<file path="config.mk">
export PLATFORM = ihp-sg13g2
export DESIGN_NAME = param_pattern_detector
export DESIGN_NICKNAME = d
export VERILOG_FILES = /design/src/rtl/param_pattern_detector_pkg.sv /design/src/rtl/param_pattern_detector_sat_counter.sv /design/src/rtl/param_pattern_detector.sv
export SDC_FILE = /design/constraint.sdc
export NUM_CORES = 1
export LEC_CHECK = 0
export ABC_AREA = 1
export CORE_UTILIZATION = 30
export CTS_CLUSTER_SIZE = 5
export DETAILED_ROUTE_END_ITERATION = 10
export DONT_BUFFER_PORTS = 1
export GPL_TIMING_DRIVEN = 0
export SLEW_MARGIN = 40
export SYNTH_ARGS = -nofsm -noshare
export SYNTH_HDL_FRONTEND = slang
export SYNTH_SLANG_ARGS = --single-unit
</file>
<file path="constraint.sdc">
create_clock -name clk -period 1.2 [get_ports clk]
set_input_delay 0.06 -clock clk [delete_from_list [all_inputs] [get_ports clk]]
set_output_delay 0.06 -clock clk [all_outputs]
set_load 0.02 [all_outputs]
</file>
<file path="src/rtl/param_pattern_detector_pkg.sv">
// rtl/param_pattern_detector_pkg.sv - shared FSM encoding and width helper for the pattern detector
package param_pattern_detector_pkg;

  typedef enum logic {
    ST_FILL = 1'b0,
    ST_HUNT = 1'b1
  } state_t;

  function automatic int len_w(input int max_len);
    return $clog2(max_len + 1);
  endfunction

endpackage

</file>
<file path="src/rtl/param_pattern_detector_sat_counter.sv">
// rtl/param_pattern_detector_sat_counter.sv - saturating event counter with clear priority
module sat_counter #(
  parameter int CNT_W = 8
) (
  input  logic             clk,
  input  logic             rst,
  input  logic             inc,
  input  logic             clr,
  output logic [CNT_W-1:0] count
);

  always_ff @(posedge clk or posedge rst) begin
    if (rst) begin
      count <= '0;
    end else if (clr) begin
      count <= '0;
    end else if (inc && (count != {CNT_W{1'b1}})) begin
      count <= count + 1'b1;
    end
  end

endmodule

</file>
<file path="src/rtl/param_pattern_detector.sv">
// rtl/param_pattern_detector.sv - serial pattern detector with programmable pattern, length, mask and overlap
module param_pattern_detector
  import param_pattern_detector_pkg::*;
#(
  parameter int                 MAX_LEN     = 8,
  parameter int                 CNT_W       = 8,
  parameter logic [MAX_LEN-1:0] DEF_PATTERN = 'b0110,
  parameter int                 DEF_LEN     = 4,
  parameter bit                 DEF_OVL     = 1'b1
) (
  input  logic                           clk,
  input  logic                           rst,
  input  logic                           d_i,
  input  logic                           v_i,
  input  logic                           cfg_we,
  input  logic [MAX_LEN-1:0]             cfg_pattern,
  input  logic [MAX_LEN-1:0]             cfg_mask,
  input  logic [$clog2(MAX_LEN+1)-1:0]   cfg_len,
  input  logic                           cfg_ovl,
  input  logic                           cnt_clr,
  output logic                           pattern_detect,
  output logic [CNT_W-1:0]               match_count,
  output logic                           cfg_err
);

  localparam int            LW    = len_w(MAX_LEN);
  localparam logic [LW-1:0] MAX_L = LW'(MAX_LEN);

  logic [MAX_LEN-1:0] pattern;
  logic [MAX_LEN-1:0] mask;
  logic [LW-1:0]      len;
  logic               ovl;
  logic [MAX_LEN-1:0] hist;
  logic [LW-1:0]      fill;
  state_t             state;

  logic               accept;
  logic               len_ok;
  logic [MAX_LEN-1:0] hist_next;
  logic [LW-1:0]      fill_next;
  logic [MAX_LEN-1:0] lenmask;
  logic               window_full;
  logic               match;

  always_comb begin
    accept    = v_i & ~cfg_we;
    len_ok    = (cfg_len != '0) && (cfg_len <= MAX_L);
    hist_next = {hist[MAX_LEN-2:0], d_i};
    fill_next = (fill == MAX_L) ? MAX_L : fill + LW'(1);
    lenmask   = '0;
    for (int i = 0; i < MAX_LEN; i++) begin
      lenmask[i] = (i < int'(len));
    end
    // HUNT already guarantees a full window; FILL needs the incoming bit to complete it
    window_full = (state == ST_HUNT) || (fill_next >= len);
    match       = accept && window_full &&
                  (((hist_next ^ pattern) & mask & lenmask) == '0);
  end

  always_ff @(posedge clk or posedge rst) begin
    if (rst) begin
      pattern        <= DEF_PATTERN;
      mask           <= '1;
      len            <= LW'(DEF_LEN);
      ovl            <= DEF_OVL;
      hist           <= '0;
      fill           <= '0;
      state          <= ST_FILL;
      pattern_detect <= 1'b0;
      cfg_err        <= 1'b0;
    end else begin
      pattern_detect <= match;
      cfg_err        <= cfg_we && !len_ok;
      if (cfg_we) begin
        if (len_ok) begin
          pattern <= cfg_pattern;
          mask    <= cfg_mask;
          len     <= cfg_len;
          ovl     <= cfg_ovl;
          hist    <= '0;
          fill    <= '0;
          state   <= ST_FILL;
        end
      end else if (v_i) begin
        if (match && !ovl) begin
          hist  <= '0;
          fill  <= '0;
          state <= ST_FILL;
        end else begin
          hist <= hist_next;
          fill <= fill_next;
          if (fill_next >= len) state <= ST_HUNT;
        end
      end
    end
  end

  sat_counter #(.CNT_W(CNT_W)) u_cnt (
    .clk   (clk),
    .rst   (rst),
    .inc   (pattern_detect),
    .clr   (cnt_clr),
    .count (match_count)
  );

endmodule

</file>
==> impl.org, run 1 <==
** Run status
- The flow ran to the end, but the final reports show violations.
- Violations in the final reports :: setup timing

** Cells and area
- After filler insertion, the fill cell instance count of the layout stands at 773.
- Area overhead of the layout relative to synthesis :: 22.9%
- Leaving out fill and tap cells, the most frequent cells in the layout are nand2_1 (37), dfrbpq_1 (36), buf_1 (29).
- # diodes :: 0
- Non-Filler Instances :: 314
- The library cell used most frequently in the layout, excluding fill and tap cells, is nand2_1.
- Fraction of layout instances using a drive strength above 1 :: 19.1%
- In the final design database the tool counted 338 nets.

** Clock network
- Insertion delay to the later sink of the worst-skew pair :: 0.24 ns
- Clock sinks :: 43
- Clock slew seen by the registers of the worst setup and hold paths :: 0.05 ns
- The longest clock path from root to sink contains 2 buffers.
- Clock Root Buffer :: buf_4
- TritonCTS built the clock tree.
- Buffers inserted during clock tree synthesis total 9.
- The clock tree synthesis step divided the H-tree into 3 levels.

** Drt
- Before antenna repair, the detailed router went through 4 iterations.
- The routed layout has 1829 vias.
- Drt initial violations :: 109
- The count of nets left with antenna violations once routing finished came out at 0.
- Drt drc :: 0
- Average wire length per cell after detail routing :: 25.2 µm
- Number of vias per cell after detailed routing :: 5.82
- Summed over all layers, the routed wires come to 7920 µm.

** Worst setup path
- Data arrival at the endpoint of the critical path :: 1.35 ns
- Kind of launch point of the worst setup path :: flop
- CP Capture Type :: flop
- In this run the worst path has a maximum fanout of 5.
- The worst register-to-register path begins at u_cnt.count[1]$_DFFE_PP0P_.
- Data on the critical path is required at its endpoint by 1.31 ns.
- Setup slack on the worst flop-to-flop path :: -0.04 ns
- Measured in cells, the most critical reg-to-reg path has a length of 7.
- Capturing point of the worst reg2reg path :: u_cnt.count[3]$_DFFE_PP0P_
- The worst setup path is of the reg -> reg kind.

** Hold path
- In this run the most critical hold path is launched from cfg_we.
- Hold path cells :: 4
- Path category of the worst min-delay check :: in -> reg
- The path with the worst hold slack has its endpoint at fill[1]$_DFFE_PP0P_.

** Floorplanning
- Number of well taps :: 0
- During I/O placement, the number of pins put on the boundary was 37.
- Horizontal die dimension :: 149 µm
- The initial utilization of the core area, before any placement, comes to 31.3%.
- Placeable Area :: 0.0125 mm²
- Die area :: 0.0222 mm²
- Floorplan row count :: 29
- Chip Height :: 149 µm

** Power and ir drop
- Static Leakage :: 507 nW
- Total design power :: 0.00344 W
- Cell Pwr Density :: 718 mW/mm²
- IR analysis of the VDD net gives a maximum drop of 9550 µV.

** Synthesis
- Number of library cell types mapped by synthesis :: 25
- The cell count after synthesis came out at 248.
- Synth Net Count :: 275
- Synth Cell Area :: 0.00390 mm²
- Of the synthesized area, sequential elements account for 54.0%.
- For this run, the number of Yosys warnings is 1.
- The average instance in the mapped netlist occupies 15.7 µm².
- Flops & latches, synth :: 43

** STA
- Based on the critical path, the design can be clocked at up to 0.806 GHz.
- Worst-margin pin slew :: 0.246 ns
- Final Critical Period :: 1.24 ns
- Number of hold-slack violations in the final timing report :: 0
- Setup violations remaining at the end of the flow were counted as 4.
- Final worst setup slack :: -0.0411 ns
- Setup repair after global routing missed its margin :: yes
- On the final layout, the worst clock skew is 0.00287 ns.
- Max-fanout violation count :: 0
- The final number of max-transition violations was 0.
- Slew headroom :: 90.2%
- In the finished design, the share of the clock period the worst path needs comes to 103%.

** Placement
- Global placement routability congestion :: 0.486
- Half-perimeter wire length after detailed placement :: 5500 µm
- In this run, placement finished with an instance count of 263.
- Buffers on Ports :: 0

** Global route
- Global routing used 4.91% of the available tracks.
- Entering global routing, the biggest net connects 9 pins.
- The first global-routing pass estimated 11900 µm of wire.
- The initial antenna violation count came to 0.
- Number of global-route vias before repair :: 1872
- Residual overflow from global routing :: 0

** Flow run
- Count of max-cap constraint violations :: 0
## area by class of cell
class | instances | area (µm²) | share of cell area (%)
Buffer | 6 | 50.8 | 1.06
Clock buffer | 9 | 131 | 2.73
Clock inverter | 5 | 27.2 | 0.568
Inverter | 24 | 138 | 2.88
Multi-Input combinational cell | 175 | 1700 | 35.4
Sequential cell | 43 | 2120 | 44.2
Timing Repair Buffer | 52 | 631 | 13.2
## cell families (layout without fill, tap and decap cells)
group	Yosys count	count (layout)	synth area share [%]
and+or+nand+nor	112	112	24.1
AOI/OAI and AO/OA	53	53	12.9
DFF	43	43	54.0
muxes	5	5	2.33
xor gates and xnor gates	5	5	1.86
buffers and inverters	30	96	4.79
## through the flow
step                      setup TNS (ns)  util (%)  setup slack (ns)  cell area (µm²)  hold WS, ns
final                             -0.123      38.4           -0.0411             4790       0.0503
after global routing               -1.09      38.4            -0.139             4790       0.0257
after CTS                              0      36.9           0.00607             4600      0.00932
after detailed placement           -3.05      32.2            -0.128             4010        0.122
after global placement             -5.65      31.3            -0.116             3900        0.121
after floorplan                        0         -            0.0689             3900        0.116
## synthesized netlist by cell type
cell type	number	area share [%]
nand2_1	40	7.4
mux2_1	5	2.3
nand2b_1	4	0.93
nand2b_2	1	0.37
nor4_1	1	0.28
nor2b_1	6	1.4
nor3_1	4	0.93
nor3_2	1	0.42
and2_1	1	0.23
inv_2	3	0.56
nand2_2	9	2.5
o21ai_1	21	4.9
buf_4	1	0.37
nor2b_2	1	0.33
xnor2_1	3	1.1
a21oi_1	28	6.5
buf_1	5	0.93
inv_1	21	2.9
a21oi_2	4	1.5
xor2_1	2	0.74
nor2_1	25	4.7
nor2_2	3	0.84
dfrbpq_1	43	54
nand3b_1	1	0.33
nand3_1	15	3.5
## critical path, stage by stage, from the launching register on
cell and delay (ns):
dfrbpq_2 0.24, nand3_1 0.15, nor2_2 0.09, nand3_1 0.14, nor2_2 0.12, a21oi_2 0.11
nand2b_2 0.16, o21ai_1 0.10
## flip-flops by register name, indices dropped and copies added (netlist names)
name            flops
ovl                 1
hist                7
cfg_err             1
fill                4
pattern             8
len                 4
u_cnt.count         8
pattern_detect      1
mask                8
state               1
## routing by layer
metal	wire length [µm]	global-route usage (%)	vias up
Metal4	92	0	0
Metal2	4210	11.9	827
Metal3	3620	8.16	25
Metal5	0	0	-
Metal1	-	-	977
## how the worst max path moves through the flow
| stage | start | end | slack [ns] | depth (start not counted) |
|---|---|---|---|---|
| final | u_cnt.count[1]$_DFFE_PP0P_ | u_cnt.count[3]$_DFFE_PP0P_ | -0.04 | 7 |
| after global routing | u_cnt.count[1]$_DFFE_PP0P_ | u_cnt.count[2]$_DFFE_PP0P_ | -0.14 | 9 |
| after floorplan | u_cnt.count[0]$_DFFE_PP0P_ | u_cnt.count[2]$_DFFE_PP0P_ | 0.07 | 9 |
| after detailed placement | cfg_len[0] | len[3]$_DFFE_PP0P_ | -0.13 | 8 |
| after CTS | fill[0]$_DFFE_PP0P_ | hist[4]$_DFFE_PP0P_ | 0.006 | 11 |
| after global placement | rst | u_cnt.count[7]$_DFFE_PP0P_ | -0.12 | 1 |
## report_power, final
part / internal, W / switching [W] / total, W
Combinational: 0.000254 / 0.000301 / 0.000555
Clock: 0.000288 / 0.000343 / 0.000631
Sequential: 0.00216 / 0.0000946 / 0.00226
## what timing repair did
item	in CTS	in global routing
endpoints found under the setup margin	19	19
pin swaps	0	12
resized for setup	4	22
hold endpoints to repair	35	1
setup buffers	2	9
hold buffers	25	1
Note: power is estimated with default switching activity, not from simulation.
==> run 2: changes to the inputs <==
- BUFFER_PORTS_ARGS: not set -> -buffer_cell sg13g2_buf_2
- CAP_MARGIN: not set -> 20
- DONT_BUFFER_PORTS: 1 -> not set
==> run 2 against run 1 <==
Against the previous run: the flow now finishes without violations; critical path type unchanged; via count increased by 3.9%; sequential share of layout area is 1.4 points lower; worst setup slack gained 0.092 ns.
==> impl.org, run 2 (same netlist as run 1, synthesis figures left out) <==
** Floorplanning
- Initial core utilization :: 31.3%
- The total area inside the core boundary comes to 0.0125 mm².
- Horizontal die dimension :: 149 µm
- The die covers 0.0222 mm².
- Floorplan row count :: 29
- In this run the vertical extent of the chip is 149 µm.
- 37 I/O pins were placed.
- During tapcell insertion the tool placed 0 well taps.

** Cells and area
- Biggest registers after layout :: mask x8, pattern x8, u_cnt.count x8
- Share of the core filled with cells in the final layout :: 39.8%
- Area overhead of the layout relative to synthesis :: 27.1%
- Final cell area excluding filler cells :: 0.00496 mm²
- The post-route netlist has 25.3% of its cells at a drive strength greater than 1.
- In the layout the commonest cells are buf_2 (39), nand2_1 (37), buf_1 (35), dfrbpq_1 (35), a21oi_1 (27).
- Fill cells :: 794
- The repair_antennas step left the layout with diodes totalling 0.
- In the final design database the tool counted 372 nets.
- Commonest non-fill, non-tap cell in the layout :: buf_2
- Excluding fillers, the count of instances in the completed layout stands at 348.

** Global route
- The first global-routing pass estimated 11400 µm of wire.
- The number of global-route vias before repair came to 1912.
- Number of antenna violations at the first check in global routing :: 0
- Entering global routing, the biggest net connects 9 pins.
- Residual overflow from global routing :: 0
- Global routing used 4.61% of the available tracks.

** STA
- In the finished design, the share of the clock period the worst path needs comes to 95.7%.
- Final setup fails :: 0
- The final number of max-transition violations came to 0.
- Between clock sinks in the finished design, the worst skew comes to 0.00453 ns.
- Hold timing on the final database bottoms out at a slack of 0.0212 ns.
- Setup repair after global routing missed its margin :: yes
- At the pin with the least slew margin, the transition time is 0.230 ns.
- Final Critical Period :: 1.15 ns
- The number of max-fanout violations in the final report came to 0.
- Slew headroom :: 90.8%
- Based on the critical path, the design can be clocked at up to 0.871 GHz.
- The final-report hold violation count came to 0.

** Placement
- After detailed placement, the design holds a cell count of 299.
- Global placement routability congestion :: 0.487
- The wire-length estimate of the detail-placed layout is 5620 µm.
- Buffers on Ports :: 36
- Area of placed instances :: 0.00434 mm²

** Worst setup path
- Worst-path cell chain :: buf_1 > inv_1 > nor4_1 > nor2_1 > nand2_2 > a21oi_2 > nand3_1 > nand2_2 > a21oi_1
- Maximum fanout along the worst path :: 7
- STA classifies the critical path endpoint as a flop.
- Data arrival at the endpoint of the critical path :: 1.25 ns
- Required time of the critical path :: 1.30 ns
- By instance count, the cell type seen most on the critical path is nand2_2.
- STA classifies the critical path startpoint as a flop.
- Path type of the worst setup path :: reg -> reg
- Largest stage delay on the critical path :: 0.21 ns
- Among all stages on the critical path, the largest delay is contributed by dfrbpq_2.

** Clock network
- Clock slew seen by the registers of the worst setup and hold paths :: 0.05 ns
- Number of CTS-inserted buffers :: 9
- Clock Root Buffer :: buf_4
- TritonCTS built the clock tree.
- At the later pin of the worst-skew pair, clock insertion delay measures 0.23 ns.
- Number of levels the H-tree was split into :: 3
- In this run the deepest clock path goes through 2 buffers.
- Clock sinks :: 43

** Drt
- For this block, the via count after detailed routing is 1900.
- For this block, the initial DRC count from the detailed router was 167.
- Wirelength, routed :: 7500 µm
- The detail route stage leaves a number of antenna-violating nets equal to 0.
- Using the TritonRoute via totals, the vias-per-cell ratio works out to 5.46.
- Number of detailed-route iterations in the first pass :: 4
- Average wire length per cell after detail routing :: 21.5 µm
- Drt drc :: 0

** Power and ir drop
- For this design the static power due to leakage is 493 nW.
- Worst IR Drop VDD :: 6980 µV
- The design draws 0.00342 W.
- Cell Pwr Density :: 690 mW/mm²

** Flow run
- Across the run, the number of max-cap violations was 0.

** Run status
- The flow ran to the end, and the final reports show no timing, DRC or antenna violations.

** Hold path
- Path category of the worst min-delay check :: in -> reg
## run 2: changes by cell type in the layout (fill, tap and decap cells not counted), moves of 6 or more
cell | previous run | this run
buf_1 | 29 | 35
dlygate4sd3_1 | 26 | 17
a21oi_1 | 21 | 27
a21oi_2 | 11 | 5
buf_2 | 1 | 39
## run 2: per-layer routing
layer	track usage [%]	up-vias	wire length, µm
Metal5	0	-	0
Metal4	0	0	45
Metal3	7.84	10	3580
Metal2	10.9	850	3870
Metal1	-	1040	-
## run 2: path summary, 6_finish.rpt
path	startpoint	endpoint	slack [ns]	cells past startpoint
worst min register to register	mask[5]$_DFFE_PP1P_	mask[5]$_DFFE_PP1P_	0.29	2
max in group asynchronous	rst	mask[0]$_DFFE_PP1P_	0.50	5
worst min-delay path	cfg_len[1]	len[1]$_DFFE_PP0P_	0.02	3
worst max-delay path	len[3]$_DFFE_PP0P_	hist[6]$_DFFE_PP0P_	0.05	9
worst max register to register	len[3]$_DFFE_PP0P_	hist[6]$_DFFE_PP0P_	0.05	9
min in group asynchronous	rst	pattern[5]$_DFFE_PP0P_	0.31	4
## run 2: cell type report
type	count	area, µm²	area share, %
Buffer	6	50.8	1.02
Clock buffer	9	131	2.63
Clock inverter	5	27.2	0.549
Inverter	24	138	2.78
Multi-Input combinational cell	175	1640	33.1
Sequential cell	43	2120	42.8
Timing Repair Buffer	86	849	17.1
## run 2: worst max-delay path: cells and delay by family, from the launching register on
family / cells / cell delay (ns)
AOI/OAI and AO/OA: 2 / 0.15
and+or+nand+nor: 5 / 0.52
buffers and inverters: 2 / 0.16
DFF: 1 / 0.21
## run 2: report_power, final
group | switching [W] | total, W | internal (W)
clock | 0.000330 | 0.000619 | 0.000288
sequential | 0.0000889 | 0.00225 | 0.00216
combinational | 0.000295 | 0.000549 | 0.000254
## run 2: repair_timing
| action | 4_1_cts | 5_1_grt |
|---|---|---|
| endpoints found under the setup margin | 17 | 33 |
| setup buffers | 1 | 17 |
| endpoints found under the hold margin | 15 | 3 |
| pin swaps | 0 | 13 |
| gates resized for setup | 1 | 18 |
| hold buffers | 14 | 3 |
## run 2: metrics by stage
stage	TNS, ns	setup slack, ns
after global routing	-0.581	-0.0535
final	0	0.0512
after global placement	-8.72	-0.197
after detailed placement	-3.75	-0.191
after floorplan	0	0.0689
after CTS	-0.00436	-0.00436
==> run 3: changes to the inputs <==
- RECOVER_POWER: not set -> 50
==> run 3 against run 2 <==
Against the previous run: clock power is essentially flat; sequential power is essentially flat; clock-buffer cell count is the same; global-route usage is the same; non-clock buffer count is the same; design area shrank 0.22%; highest routed layer unchanged; largest power group unchanged; first-iteration DRC count grew 4.8%; sequential share of layout area grew 0.094 points; clock skew is essentially flat; utilization shrank 0.087 points; register-to-register slack is essentially flat; critical endpoint unchanged.
==> impl.org, run 3 (same netlist as run 1, synthesis figures left out) <==
** Clock network
- Counting along the longest clock path gives a buffer depth of 2.
- TritonCTS built the clock tree.
- Number of CTS-inserted buffers :: 9
- Clock sinks :: 43
- Insertion delay to the later sink of the worst-skew pair :: 0.23 ns
- Number of levels the H-tree was split into :: 3
- Clock Root Buffer :: buf_4
- Clock slew seen by the registers of the worst setup and hold paths :: 0.05 ns

** Floorplanning
- Measured along the y axis, the die boundary spans 149 µm.
- Floorplan row count :: 29
- The die covers 0.0222 mm².
- The design received a total of 0 well taps at floorplan.
- The die is 149 µm wide.
- 37 I/O pins were placed.
- Initial core utilization :: 31.3%
- Placeable Area :: 0.0125 mm²

** STA
- Setup repair after global routing missed its margin :: yes
- Final worst setup slack :: 0.0503 ns
- For the finished layout, the period the worst path requires is 1.15 ns.
- Number of hold-slack violations in the final timing report :: 0
- At the pin with the least slew margin, the transition time is 0.230 ns.
- The final critical path takes up 95.8% of the cycle.
- The number of max-fanout violations in the final report is 0.
- Final setup fails :: 0
- Worst Clk Skew :: 0.00434 ns
- Headroom to the max-slew limit came out at 90.8%.
- Fmax :: 0.870 GHz
- The final number of max-transition violations came to 0.

** Worst setup path
- Maximum fanout along the worst path :: 7
- In this design, the critical path's most frequently occurring cell is nand2_2.
- The most critical setup path has its endpoint at hist[6]$_DFFE_PP0P_.
- Data arrival at the endpoint of the critical path :: 1.25 ns
- The slowest stage of the critical path is the dfrbpq_2 cell.
- Reg2reg path depth :: 9
- The worst setup path is launched from a flop.
- The endpoint identified for the worst register-to-register timing path is hist[6]$_DFFE_PP0P_.
- The worst setup path is captured at a flop.
- The worst register-to-register path has a setup slack of 0.05 ns.
- The largest single stage delay on the critical path is 0.21 ns.
- The critical path starts at len[3]$_DFFE_PP0P_.
- Worst-path cell chain :: buf_1 > inv_1 > nor4_1 > nor2_1 > nand2_2 > a21oi_2 > nand3_1 > nand2_2 > a21oi_1
- Data on the critical path is required at its endpoint by 1.30 ns.
- Path type of the worst setup path :: reg -> reg
- In this run the critical register-to-register path is launched from len[3]$_DFFE_PP0P_.

** Placement
- Placed cells :: 299
- In this run the tool buffered the top-level ports with 36 buffer cells.
- Timing analysis after detailed placement gives a worst setup slack of -0.191 ns.
- After legalization and detailed placement, the total HPWL measured 5620 µm.
- At the end of routability-driven placement, the weighted congestion stood at 0.487.

** Cells and area
- # diodes :: 0
- Biggest registers after layout :: mask x8, pattern x8, u_cnt.count x8
- Final #Nets :: 372
- The post-route netlist has 23.6% of its cells at a drive strength greater than 1.
- The library cell used most frequently in the layout, excluding fill and tap cells, is buf_1.
- Relative to the synthesized area, the layout overhead comes to 26.8%.
- Commonest cells after routing, fill and taps aside :: buf_1 (41), nand2_1 (37), dfrbpq_1 (35)
- The count of cells in the finished layout, fillers not included, comes to 348.

** Power and ir drop
- Static Leakage :: 493 nW
- Across the VDD grid, the largest voltage drop is 6980 µV.
- Cell Pwr Density :: 692 mW/mm²
- Total power for the finished layout comes to 0.00342 W.

** Drt
- Drt drc :: 0
- Number of vias per cell after detailed routing :: 5.47
- After detailed routing, the average wire length per cell comes to 21.5 µm.
- Number of vias after detailed routing :: 1903
- For this run, the detailed router's first-pass iteration total came to 4.
- Drt initial violations :: 175
- In this run the remaining antenna-violating nets after routing total 0.
- Detailed routing placed a total of 43 µm of wire on Metal4.
- Length of routed wiring on Metal2 :: 3900 µm
- DR WL Metal3 :: 3530 µm
- Wirelength, routed :: 7480 µm

** Global route
- After global routing the overflow that remains totals 0.
- Number of antenna violations at the first check in global routing :: 0
- Aggregate global-route resource usage :: 4.61%
- Entering global routing, the biggest net connects 9 pins.
- Number of global-route vias before repair :: 1912
- The first global-routing pass estimated 11400 µm of wire.

** Hold path
- Path category of the worst min-delay check :: in -> reg

** Flow run
- Across the run, the number of max-cap violations was 0.

** Run status
- Result of the run :: complete, no violations
==> run 3: cell count changes in the layout (fill, tap and decap cells not counted) <==
cell,change
buf_1,+6
buf_2,-6
==> run 3: cell type report <==
type                            count  area, µm²
Clock inverter                      5       27.2
Clock buffer                        9        131
Multi-Input combinational cell    175       1640
Fill cell                         797       7520
Inverter                           24        138
Sequential cell                    43       2120
Buffer                              6       50.8
Timing Repair Buffer               86        838
==> run 3: critical path, delay by kind of cell (launching register included) <==
kind | cells | cell delay, ns
and+or+nand+nor | 5 | 0.52
DFF | 1 | 0.21
AOI/OAI and AO/OA | 2 | 0.15
buffers and inverters | 2 | 0.16
==> run 3: worst min-delay path by stage <==
| stage | startpoint | endpoint | slack, ns | depth (start not counted) |
|---|---|---|---|---|
| final | cfg_len[1] | len[1]$_DFFE_PP0P_ | 0.02 | 3 |
| after global routing | cfg_pattern[6] | pattern[6]$_DFFE_PP0P_ | 0.002 | 2 |
| after CTS | cfg_len[1] | len[1]$_DFFE_PP0P_ | 0.004 | 3 |
| after detailed placement | cfg_mask[3] | mask[3]$_DFFE_PP1P_ | 0.20 | 2 |
| after global placement | cfg_mask[7] | mask[7]$_DFFE_PP1P_ | 0.20 | 2 |
| after floorplan | cnt_clr | u_cnt.count[7]$_DFFE_PP0P_ | 0.12 | 1 |
==> run 3: power breakdown <==
group,internal (W),switching (W)
clock network,0.000288,0.000331
registers,0.00216,0.0000885
logic,0.000253,0.000296
==> run 3: layer usage <==
layer / vias to the layer above / share of wire [%] / global-route usage [%]
Metal1: 1040 / - / -
Metal2: 851 / 52 / 10.9
Metal3: 12 / 47 / 7.84
Metal4: 0 / 0.58 / 0
Metal5: - / 0 / 0
==> run 3: timing repair <==
action	CTS	global route
pin swaps	0	13
endpoints found under the setup margin	17	33
endpoints found under the hold margin	15	3
resized for setup	1	18
hold buffers	14	3
setup buffers	1	17
==> run 3: through the flow <==
stage | area, µm² | TNS (ns) | hold slack (ns) | utilization [%]
global placement | 4230 | -8.72 | 0.201 | 33.9
detailed placement | 4340 | -3.75 | 0.202 | 34.8
finish | 4950 | 0 | 0.0193 | 39.7
floorplan | 3900 | 0 | 0.116 | -
CTS | 4740 | -0.00436 | 0.00431 | 38.0
global route | 4950 | -0.581 | 0.00161 | 39.7
